`config.mk`:
```
export PLATFORM = ihp-sg13g2
export DESIGN_NAME = hdmi_timing_gen
export DESIGN_NICKNAME = d
export VERILOG_FILES = /design/src/rtl/hdmi_timing_gen.sv
export SDC_FILE = /design/constraint.sdc
export NUM_CORES = 1
export LEC_CHECK = 0
export BUFFER_PORTS_ARGS = -buffer_cell sg13g2_buf_2
export CAP_MARGIN = 20
export CORE_MARGIN = 20
export CORE_UTILIZATION = 45
export CTS_CLUSTER_DIAMETER = 200
export DETAILED_ROUTE_END_ITERATION = 10
export PLACE_DENSITY = 0.79
export SLEW_MARGIN = 20
export SYNTH_ARGS = -nofsm -noshare
export SYNTH_HDL_FRONTEND = slang
export SYNTH_SLANG_ARGS = --single-unit
export TNS_END_PERCENT = 10
```
`constraint.sdc`:
```
create_clock -name clk_1x -period 1.55 [get_ports clk_1x]
set_input_delay 0.0775 -clock clk_1x [delete_from_list [all_inputs] [get_ports clk_1x]]
set_output_delay 0.0775 -clock clk_1x [all_outputs]
set_load 0.1 [all_outputs]
```
`src/rtl/hdmi_timing_gen.sv`:
```
// Free-running video timing generator with registered sync/de/coordinates and a built-in
// test-pattern source; the pattern select is latched once per frame so frames never tear.
module hdmi_timing_gen #(
  parameter int   H_SYNC   = 96,
  parameter int   H_BACK   = 48,
  parameter int   H_ACTIVE = 640,
  parameter int   H_FRONT  = 16,
  parameter int   V_SYNC   = 2,
  parameter int   V_BACK   = 33,
  parameter int   V_ACTIVE = 480,
  parameter int   V_FRONT  = 10,
  parameter logic SYNC_POL = 1'b0
) (
  input  logic        clk_1x,
  input  logic        sys_rst_n,
  input  logic [1:0]  mode,
  input  logic [23:0] solid_rgb,
  output logic [7:0]  rgb_red,
  output logic [7:0]  rgb_green,
  output logic [7:0]  rgb_blue,
  output logic        hsync,
  output logic        vsync,
  output logic        de,
  output logic [11:0] pix_x,
  output logic [11:0] pix_y,
  output logic        frame_start
);

  localparam int H_TOTAL = H_SYNC + H_BACK + H_ACTIVE + H_FRONT;
  localparam int V_TOTAL = V_SYNC + V_BACK + V_ACTIVE + V_FRONT;
  localparam int HA_S    = H_SYNC + H_BACK;
  localparam int HA_E    = HA_S + H_ACTIVE;
  localparam int VA_S    = V_SYNC + V_BACK;
  localparam int VA_E    = VA_S + V_ACTIVE;
  localparam int BAR_W   = H_ACTIVE / 8;

  logic [11:0] h_q, h_d, v_q, v_d;
  logic [1:0]  mode_q, mode_d;
  logic [23:0] rgb_q, rgb_d;
  logic        hsync_q, hsync_d, vsync_q, vsync_d;
  logic        de_q, de_d, fs_q, fs_d;
  logic [11:0] pix_x_q, pix_x_d, pix_y_q, pix_y_d;

  logic        h_act, v_act, at_origin;
  logic [11:0] px, py;
  logic [2:0]  bar;
  logic [23:0] pat;

  always_comb begin
    at_origin = (h_q == 12'd0) && (v_q == 12'd0);
    h_d       = h_q + 12'd1;
    v_d       = v_q;
    if (int'(h_q) == H_TOTAL - 1) begin
      h_d = 12'd0;
      v_d = (int'(v_q) == V_TOTAL - 1) ? 12'd0 : v_q + 12'd1;
    end
    mode_d = at_origin ? mode : mode_q;
  end

  always_comb begin
    h_act = (int'(h_q) >= HA_S) && (int'(h_q) < HA_E);
    v_act = (int'(v_q) >= VA_S) && (int'(v_q) < VA_E);
    px    = h_q - 12'(HA_S);
    py    = v_q - 12'(VA_S);
    bar   = 3'(int'(px) / BAR_W);
    // Bar order white..black maps to R=~bar[1], G=~bar[2], B=~bar[0].
    case (mode_q)
      2'd0:    pat = {{8{~bar[1]}}, {8{~bar[2]}}, {8{~bar[0]}}};
      2'd1:    pat = {3{px[7:0]}};
      2'd2:    pat = solid_rgb;
      default: pat = {24{~(px[5] ^ py[5])}};
    endcase
    de_d    = h_act && v_act;
    rgb_d   = de_d ? pat : 24'd0;
    pix_x_d = de_d ? px : 12'd0;
    pix_y_d = de_d ? py : 12'd0;
    hsync_d = (int'(h_q) < H_SYNC) ? SYNC_POL : ~SYNC_POL;
    vsync_d = (int'(v_q) < V_SYNC) ? SYNC_POL : ~SYNC_POL;
    fs_d    = at_origin;
  end

  always_ff @(posedge clk_1x or negedge sys_rst_n) begin
    if (!sys_rst_n) begin
      h_q     <= 12'd0;
      v_q     <= 12'd0;
      mode_q  <= 2'd0;
      rgb_q   <= 24'd0;
      hsync_q <= ~SYNC_POL;
      vsync_q <= ~SYNC_POL;
      de_q    <= 1'b0;
      pix_x_q <= 12'd0;
      pix_y_q <= 12'd0;
      fs_q    <= 1'b0;
    end else begin
      h_q     <= h_d;
      v_q     <= v_d;
      mode_q  <= mode_d;
      rgb_q   <= rgb_d;
      hsync_q <= hsync_d;
      vsync_q <= vsync_d;
      de_q    <= de_d;
      pix_x_q <= pix_x_d;
      pix_y_q <= pix_y_d;
      fs_q    <= fs_d;
    end
  end

  assign rgb_red     = rgb_q[23:16];
  assign rgb_green   = rgb_q[15:8];
  assign rgb_blue    = rgb_q[7:0];
  assign hsync       = hsync_q;
  assign vsync       = vsync_q;
  assign de          = de_q;
  assign pix_x       = pix_x_q;
  assign pix_y       = pix_y_q;
  assign frame_start = fs_q;

endmodule
```
==> impl_metrics.tcl, run 1 <==
set metrics [dict create \
    dieArea_um2 26900 \
    cp-end-kind "flop" \
    synthesis.area_um2 6930 \
    ys_seq_area_share_pct 51.6 \
    grt_pass1_wl_mm 23.3 \
    dpl-instance-area_um2 7950 \
    arrival_ps 1790 \
    grt_usage_pct 7.71 \
    cts_buffers 17 \
    hold_class "in -> reg" \
    yosysMostFrequentCell "dfrbpq_1" \
    crit_buf_inv 2 \
    skew_ps 6.63 \
    tightest_slew_ps 294 \
    crit_required_ps 1740 \
    power.leakage_uw 0.448 \
    die_h_um 164 \
    cts_sinks 73 \
    crit_path_max_incr_delay_ps 290 \
    syn2layout_area_growth_pct 27.8 \
    clk_path_buf_depth 2 \
    grt_antenna_before_repair 0 \
    grt_max_degree 17 \
    setup_tns_ps -603 \
    final_nets 615 \
    yosys.area.top_type "dfrbpq_1" \
    grt_overflow 0 \
    ir_drop_uv 6410 \
    finalSetupViolCount 22 \
    core_area_um2 15000 \
    antenna_cells 0 \
    ys_seq_elements 73 \
    ys_types 37 \
    critPathKind "reg -> reg" \
    post-dp-hpwl_mm 11.5 \
    fin_cells 592 \
    drt-initial-drc-count 232 \
    grt_pass1_vias 3461 \
    htreeDepth 4 \
    drc 0 \
    synthTopCellsByArea "dfrbpq_1 (52%), xnor2_1 (5.7%), a21oi_1 (5.4%), nor2_1 (3.1%), o21ai_1 (3.0%)" \
    drv_slew 0 \
    worst_slack_ps -55.7 \
    wire_per_inst_um 26.2 \
    dr_total_vias 3631 \
    p_per_area_nw_per_um2 450 \
    clk_pin_slew_ps 30 \
    fmax_ghz 0.623 \
    hold_violations 0 \
    drv_fanout 1 \
    yosysWarningCount 1 \
    placed_cells 540 \
    io_pins 80 \
    root_buffer "buf_4" \
    status "complete, but fails checks" \
    fin_area_um2 8860 \
    maxCapViolCount 0 \
    wl_mm 15.5 \
    critPathTopFamily "simple AND/OR/NAND/NOR gates" \
    rsz0062_at_grt "true" \
    synth_common_cells "dfrbpq_1 (73), a21oi_1 (41), nor2_1 (30)" \
    rows 32 \
    relSlewSlack_pct 88.3 \
    gp_congestion 0.471 \
    slowest_stage "or4_1" \
    cp_max_fo 8 \
    synth_flop_cell "dfrbpq_1" \
    drive_above_1_share_pct 22.3 \
    vias_per_cell 6.13 \
    die_w_um 164 \
    synth_top_area_share_pct 51.6 \
    failed_checks "max-fanout violations, negative setup slack" \
    taps 0 \
    fin_util_pct 59.2 \
    cts_tree "built" \
    post-route-min-period_ps 1610 \
    clk_latency_ps 330 \
    finalCritPeriodShare_pct 104 \
    pre_cts_slack_ps -113 \
    ant_nets 0 \
    drt_pass1_iterations 4 \
    synth.avg_cell_area_um2 17.2 \
    initial_core_util_pct 46.3 \
    crit_chain "or3_1, nand4_1, nand3_1, or4_1, buf_2, and2_1, o21ai_1, nand4_1, buf_4, o21ai_1" \
    startpoint_type "flop" \
    portBuffers 74 \
    synth_cells 404 \
]
[flip-flops by register name (all words and copies together), names as in the netlist]
| register | flops |
|---|---|
| rgb_q | 24 |
| h_q | 12 |
| pix_x | 10 |
| pix_y | 9 |
| mode_q | 2 |
| hsync | 1 |
| vsync | 1 |
| v_q | 12 |
| de | 1 |
| frame_start | 1 |
[per-stage QoR]
stage / total power (uW) / hold WS [ps]
after floorplan: 2610 / 175
after detailed placement: 2670 / 272
final: 3990 / 54.4
after global routing: 4100 / 46.9
after global placement: 2670 / 268
after CTS: 4010 / 34.6
[timing repair]
action                                 4_1_cts  5_1_grt
hold buffers                                19        0
pin swaps                                   10       12
setup endpoints to repair                   33       37
endpoints found under the hold margin       22        0
setup buffers                                7        2
gates resized for setup                     20        6
[final cells by class]
| class | instances | area, um^2 |
|---|---|---|
| clock buffer | 17 | 392 |
| fill | 744 | 6120 |
| sequential | 73 | 3590 |
| multi-input combinational | 279 | 2940 |
| clock inverter | 7 | 38.1 |
| timing repair buffer | 194 | 1780 |
| inverter | 17 | 96.2 |
| tie | 5 | 36.3 |
[final timing paths]
| path | slack (ps) | depth (start not counted) | to | from |
|---|---|---|---|---|
| worst max-delay path | -60 | 10 | rgb_q[6]$_DFF_PN0_ | h_q[6]$_DFF_PN0_ |
| min in group asynchronous | 350 | 2 | pix_y[6]$_DFF_PN0_ | sys_rst_n |
| worst min-delay path | 50 | 4 | rgb_q[4]$_DFF_PN0_ | solid_rgb[4] |
| max in group asynchronous | 660 | 4 | rgb_q[21]$_DFF_PN0_ | sys_rst_n |
| worst min register to register | 310 | 1 | v_q[10]$_DFFE_PN0P_ | v_q[10]$_DFFE_PN0P_ |
| worst max register to register | -60 | 10 | rgb_q[6]$_DFF_PN0_ | h_q[6]$_DFF_PN0_ |
[per-layer routing]
metal / up-vias / wire length, um / global-route usage, %
Metal1: 1818 / - / -
Metal3: 181 / 6200 / 10.9
Metal2: 1624 / 8060 / 20.6
Metal4: 8 / 1160 / 0.598
Metal5: - / 63 / 0
[layout by cell type (no fill, tap or decap), drive strengths merged, types with 10 or more instances in the layout]
cell	netlist	layout
buf	34	192
dfrbpq	73	73
a21oi	42	42
nor2	30	30
xnor2	27	27
inv	17	24
o21ai	23	23
nand2	20	20
dlygate4sd3	0	19
nand3	17	17
and2	15	15
nor2b	13	13
a22oi	11	11
nor3	11	11
nand2b	10	10
[report_power, final]
part	switching [uW]	total, uW	internal (uW)
registers	2.42	2530	2530
clock network	515	1300	790
logic	84.5	151	66.0
[tightest hold or removal path: cells and delay by family]
| kind | cells | cell delay, ps |
|---|---|---|
| AOI/OAI and AO/OA | 3 | 190 |
| buffers and inverters | 1 | 50 |
[kinds of logic (layout without fill, tap and decap cells)]
logic type	after synthesis	count (layout)	synth area share, %
AOI/OAI and AO/OA	90	90	13.1
xor gates and xnor gates	35	35	7.33
buffers and inverters	51	235	6.78
DFF	73	73	51.6
muxes	4	4	1.05
other	1	5	0.105
and+or+nand+nor	150	150	20.1
(Power assumes the default switching activity.)
==> run 2: changes to the inputs <==
Settings changed: TNS_END_PERCENT 10 to default.
==> run 2 against run 1 <==
  * The run still ends with max-fanout violations, negative setup slack unresolved
  * Register-to-register slack is essentially flat
  * Sequential share of layout area down 0.29 points
  * Clock power is essentially flat
  * Critical endpoint is now rgb_q[15]$_DFF_PN0_
  * Largest power group unchanged
  * Power barely moved
  * Maximum frequency down 0.60%
  * First-iteration DRC count increased by 19%
  * Critical path depth is the same
  * Final area is 0.78% higher
==> impl_metrics.tcl, run 2 (same netlist as run 1, synthesis figures left out) <==
set metrics [dict create \
    status "complete, but fails checks" \
    failed_checks "max-fanout violations, negative setup slack" \
    wl_mm 15.6 \
    drive_above_1_share_pct 23.1 \
    power.leakage_uw 0.444 \
    drc 0 \
    fin_area_um2 8930 \
    r2r_end "rgb_q[15]$_DFF_PN0_" \
    cts_buffers 17 \
    wire_per_inst_um 26.1 \
    post-route-min-period_ps 1620 \
    io_pins 80 \
    relSlewSlack_pct 88.7 \
    reg2reg_depth 10 \
    reg2reg_from "h_q[4]$_DFF_PN0_" \
    hold-path-cell-count 4 \
    skew_ps 6.17 \
    grt_overflow 0 \
    syn2layout_area_growth_pct 28.8 \
    hold_start "solid_rgb[7]" \
    die_w_um 164 \
    p_switching_uw 604 \
    grt_pass1_wl_mm 23.3 \
    tightest_slew_ps 284 \
    drv_fanout 1 \
    p_per_area_nw_per_um2 447 \
    hold_class "in -> reg" \
    initial_core_util_pct 46.3 \
    fin_cells 598 \
    dieArea_um2 26900 \
    total_power_uw 3990 \
    cts_tree "built" \
    cp-end-kind "flop" \
    hold_violations 0 \
    vias_per_cell 6.09 \
    htreeDepth 4 \
    seqPwrFrac_pct 63.4 \
    grt_max_degree 17 \
    p_comb_share_pct 3.8 \
    ant_nets 0 \
    swShare_pct 15.1 \
    placed_cells 540 \
    ir_drop_uv 6400 \
    grt_pass1_vias 3461 \
    largest-register "rgb_q" \
    clk_latency_ps 330 \
    antenna_cells 0 \
    finalSetupViolCount 22 \
    finalCritPeriodShare_pct 104 \
    final_nets 621 \
    final_cell_mix "buf_1 (91), buf_2 (84), dfrbpq_1 (67), a21oi_1 (36), nor2_1 (29)" \
    rows 32 \
    drt_pass1_iterations 4 \
    core_area_um2 15000 \
    clk_pin_slew_ps 30 \
    die_h_um 164 \
    gp_congestion 0.471 \
    layout_commonest_cell "buf_1" \
    rrSetupSlack_ps -70 \
    crit_required_ps 1750 \
    cts_sinks 73 \
    drt-initial-drc-count 275 \
    critPathKind "reg -> reg" \
    maxCapViolCount 0 \
    grt_usage_pct 7.71 \
    p_int_uw 3390 \
    nFillCells 742 \
    grt_antenna_before_repair 0 \
    largest_register_ffs 24 \
    drv_slew 0 \
    portBuffers 74 \
    dpl-instance-area_um2 7950 \
    root_buffer "buf_4" \
    reg_top3 "rgb_q (24), h_q (12), v_q (12)" \
    rsz0062_at_grt "true" \
    taps 0 \
    worst_slack_ps -65.4 \
    arrival_ps 1820 \
    fmax_ghz 0.619 \
    clk_path_buf_depth 2 \
    p_clk_share_pct 32.8 \
    startpoint_type "flop" \
    hold_end "rgb_q[7]$_DFF_PN0_" \
    post-dp-hpwl_mm 11.5 \
    dr_total_vias 3644 \
    cp_max_fo 7 \
]
==> run 2: worst max-delay path, cell delays in order, from the launching register on <==
cell and delay (ps):
dfrbpq_1 190, buf_1 110, nor3_2 210, buf_1 140, xnor2_1 100, buf_1 100, a221oi_1 100, buf_1 100
o21ai_1 110, nor2b_2 230, a21oi_1 100
==> run 2: power by group through the flow <==
stage	registers (uW)	logic, uW	clock network, uW
global route	2530	161	1410
CTS	2530	148	1330
floorplan	2560	57.6	0
global placement	2560	115	0
finish	2530	152	1310
detailed placement	2560	118	0
==> run 2: what timing repair did <==
action                     CTS  global route
resized for setup           20            13
hold buffers                19             0
setup endpoints to repair   33            37
setup buffers                7             8
hold endpoints to repair    22             0
pin swaps                   10            15
==> run 2: worst max-delay path by stage <==
stage                                to  cells after the start              start  slack, ps
detailed placement   rgb_q[6]$_DFF_PN0_                     10   h_q[5]$_DFF_PN0_       -110
global placement     pix_y[7]$_DFF_PN0_                      9   h_q[5]$_DFF_PN0_        -30
global route         rgb_q[8]$_DFF_PN0_                     11  h_q[10]$_DFF_PN0_       -120
CTS                  rgb_q[6]$_DFF_PN0_                      9   h_q[7]$_DFF_PN0_        0.8
floorplan           v_q[11]$_DFFE_PN0P_                     10   h_q[0]$_DFF_PN0_        -50
finish              rgb_q[15]$_DFF_PN0_                     10   h_q[4]$_DFF_PN0_        -70
==> run 2: final cells by class <==
type / count / area [um^2] / share of cell area [%]
Clock buffer: 17 / 392 / 4.39
Inverter: 17 / 96.2 / 1.08
Tie cell: 5 / 36.3 / 0.406
Sequential cell: 73 / 3590 / 40.2
Multi-Input combinational cell: 279 / 2950 / 33.1
Clock inverter: 7 / 38.1 / 0.427
Timing Repair Buffer: 200 / 1830 / 20.5
==> run 2: per-layer routing <==
layer	vias to the layer above	track usage [%]	routed length (um)	share of wire, %
Metal5	-	0	0	0
Metal4	0	0.598	1030	6.6
Metal3	174	10.9	6310	40
Metal2	1640	20.6	8270	53
Metal1	1830	-	-	-
==> run 2: metrics by stage <==
| stage | setup WS (ps) | TNS (ps) | hold slack (ps) | utilization [%] |
|---|---|---|---|---|
| 6_report | -65.4 | -636 | 53.1 | 59.6 |
| 5_1_grt | -124 | -2840 | 46.9 | 59.6 |
| 4_1_cts | 0.790 | 0 | 34.6 | 58.9 |
| 3_5_place_dp | -113 | -2370 | 272 | 53.1 |
| 3_3_place_gp | -30.0 | -438 | 268 | 53.1 |
| 2_1_floorplan | -52.5 | -52.5 | 175 | - |
==> run 3: changes to the inputs <==
Settings changed: HOLD_SLACK_MARGIN from default to 0.15, MAX_ROUTING_LAYER from default to Metal4, PLACE_DENSITY 0.79 to 0.71.
==> run 3 against run 2 <==
  * The flow still finishes with violations (max-fanout violations, negative setup slack)
  * Hold slack better by 240 ps
  * Final cell count is 2.0% higher
  * Final area is 3.1% higher
  * Sequential power hardly changed
  * Flip-flop and latch count stayed put
  * Global-route usage is 3.1 points higher
==> impl_metrics.tcl, run 3 (same netlist as run 1, synthesis figures left out) <==
set metrics [dict create \
    status "complete, but fails checks" \
    failed_checks "max-fanout violations, negative setup slack" \
    regArea_um2 3580 \
    vias_per_cell 6.00 \
    crit_required_ps 1770 \
    skew_ps 6.35 \
    hold-path-cell-count 3 \
    wl_metal2_mm 8.56 \
    critPathTopFamily "simple AND/OR/NAND/NOR gates" \
    core_area_um2 15000 \
    final_cell_mix "buf_2 (91), buf_1 (83), dfrbpq_1 (69), a21oi_1 (30), nor2_1 (29)" \
    slowest_stage "dfrbpq_2" \
    wl_mm 15.7 \
    grt_pass1_wl_mm 23.6 \
    drc 0 \
    crit_chain "nor4_2, buf_1, nand3_1, nand3_1, or4_1, buf_2, a21oi_2, o21ai_1, a21oi_2, buf_8, a21oi_2" \
    io_pins 80 \
    final_nets 633 \
    largest_register_ffs 24 \
    layout_commonest_cell "buf_2" \
    nFillCells 743 \
    crit_top_cell "a21oi_2" \
    detailroute.wirelength.metal4_um 735 \
    grt_max_degree 17 \
    portBuffers 74 \
    seqPwrFrac_pct 63.4 \
    rsz0062_at_grt "true" \
    finalSetupViolCount 23 \
    hold_end "mode_q[0]$_DFFE_PN0P_" \
    fmax_ghz 0.615 \
    worst_slack_ps -77.3 \
    p_switching_uw 596 \
    tightest_slew_ps 298 \
    r2r_end "rgb_q[22]$_DFF_PN0_" \
    htreeDepth 4 \
    drv_slew 0 \
    drive_above_1_share_pct 24.9 \
    initial_core_util_pct 46.3 \
    p_clk_share_pct 32.5 \
    die_w_um 164 \
    relSlewSlack_pct 88.1 \
    clk_pin_slew_ps 30 \
    wire_per_inst_um 25.8 \
    cts_buffers 17 \
    finalCritPeriodShare_pct 105 \
    taps 0 \
    swShare_pct 14.9 \
    ant_nets 0 \
    critPathKind "reg -> reg" \
    crit_buf_inv 3 \
    setup_tns_ps -1120 \
    reg_top3 "rgb_q (24), h_q (12), v_q (12)" \
    gp_congestion 0.577 \
    clk_path_buf_depth 2 \
    antenna_cells 0 \
    total_power_uw 3990 \
    cts_tree "built" \
    grt_overflow 0 \
    drv_fanout 1 \
    post-route-min-period_ps 1630 \
    cp-end-kind "flop" \
    highest_layer "Metal4" \
    hold_start "mode[0]" \
    post-dp-hpwl_mm 11.5 \
    grt_usage_pct 10.8 \
    maxCapViolCount 0 \
    largest-register "rgb_q" \
    power.leakage_uw 0.430 \
    hold_violations 0 \
    hold_class "in -> reg" \
    syn2layout_area_growth_pct 32.9 \
    dr_wl_metal3_mm 6.45 \
    drt_pass1_iterations 4 \
    p_int_uw 3400 \
    crit_path_max_incr_delay_ps 210 \
    rrSetupSlack_ps -80 \
    startpoint_type "flop" \
    grt_antenna_before_repair 0 \
    reg2reg_depth 11 \
    pre_cts_slack_ps -124 \
    p_comb_share_pct 4.1 \
    startpoint "h_q[11]$_DFF_PN0_" \
    p_per_area_nw_per_um2 434 \
    die_h_um 164 \
    dr_total_vias 3658 \
    root_buffer "buf_4" \
    clk_latency_ps 340 \
    dieArea_um2 26900 \
    reg2reg_from "h_q[11]$_DFF_PN0_" \
    rows 32 \
    cp_max_fo 7 \
    whs_ps 294 \
    multi_input_area_um2 3000 \
    grt_pass1_vias 3599 \
    cts_sinks 73 \
    ir_drop_uv 4470 \
    arrival_ps 1850 \
    drt-initial-drc-count 213 \
]
-- run 3: cell types whose count changed in the layout (fill, tap and decap cells not counted), moves of 2 or more --
cell,delta
a21oi_1,-6
a21oi_2,+6
buf_1,-8
buf_2,+7
buf_8,+4
dfrbpq_1,+2
dfrbpq_2,-2
dlygate4sd3_1,+8
inv_1,+2
inv_2,-2
-- run 3: worst register-to-register path, stage delays in order, from the launching register on --
cell and delay [ps]:
dfrbpq_2 210, nor4_2 210, buf_1 130, nand3_1 100, nand3_1 70, or4_1 160, buf_2 130, a21oi_2 60
o21ai_1 160, a21oi_2 100, buf_8 100, a21oi_2 70
-- run 3: timing repair --
action / in CTS / in global routing
hold buffers: 27 / 0
setup endpoints to repair: 37 / 44
resized for setup: 15 / 27
pin swaps: 10 / 8
setup buffers: 7 / 10
hold endpoints to repair: 31 / 0
cloned: 0 / 0
-- run 3: cell type report --
| class | instances | share of cell area [%] |
|---|---|---|
| flip-flops and latches | 73 | 38.9 |
| multi-input cells | 279 | 32.5 |
| repair buffers | 212 | 22.5 |
| clock buffers | 17 | 4.25 |
| inverters | 17 | 1.00 |
| clock inverters | 7 | 0.414 |
| tie cells | 5 | 0.394 |
-- run 3: metal layers --
metal   vias up  track usage [%]
Metal5        -                -
Metal4        0                0
Metal3      128             11.0
Metal2     1671             21.4
Metal1     1859                -
-- run 3: through the flow --
| stage | utilization (%) | instances | instance area [um^2] |
|---|---|---|---|
| floorplan | - | 408 | 6960 |
| global placement | 53.5 | 542 | 8010 |
| detailed placement | 53.5 | 543 | 8010 |
| CTS | 60.3 | 601 | 9030 |
| global route | 61.5 | 610 | 9210 |
| finish | 61.5 | 610 | 9210 |
-- run 3: worst max path at each step --
stage / end / slack (ps) / cells past startpoint
after CTS: rgb_q[2]$_DFF_PN0_ / -30 / 10
final: rgb_q[22]$_DFF_PN0_ / -80 / 11
after detailed placement: rgb_q[22]$_DFF_PN0_ / -120 / 11
after global routing: rgb_q[22]$_DFF_PN0_ / -160 / 11
after global placement: pix_x[4]$_DFF_PN0_ / -70 / 9
after floorplan: v_q[11]$_DFFE_PN0P_ / -50 / 10
-- run 3: power groups by stage --
| stage | Clock [uW] | Combinational, uW | Sequential, uW |
|---|---|---|---|
| 3_3_place_gp | 0 | 117 | 2560 |
| 3_5_place_dp | 0 | 119 | 2560 |
| 2_1_floorplan | 0 | 57.6 | 2560 |
| 6_report | 1300 | 165 | 2530 |
| 4_1_cts | 1320 | 162 | 2530 |
| 5_1_grt | 1410 | 177 | 2530 |
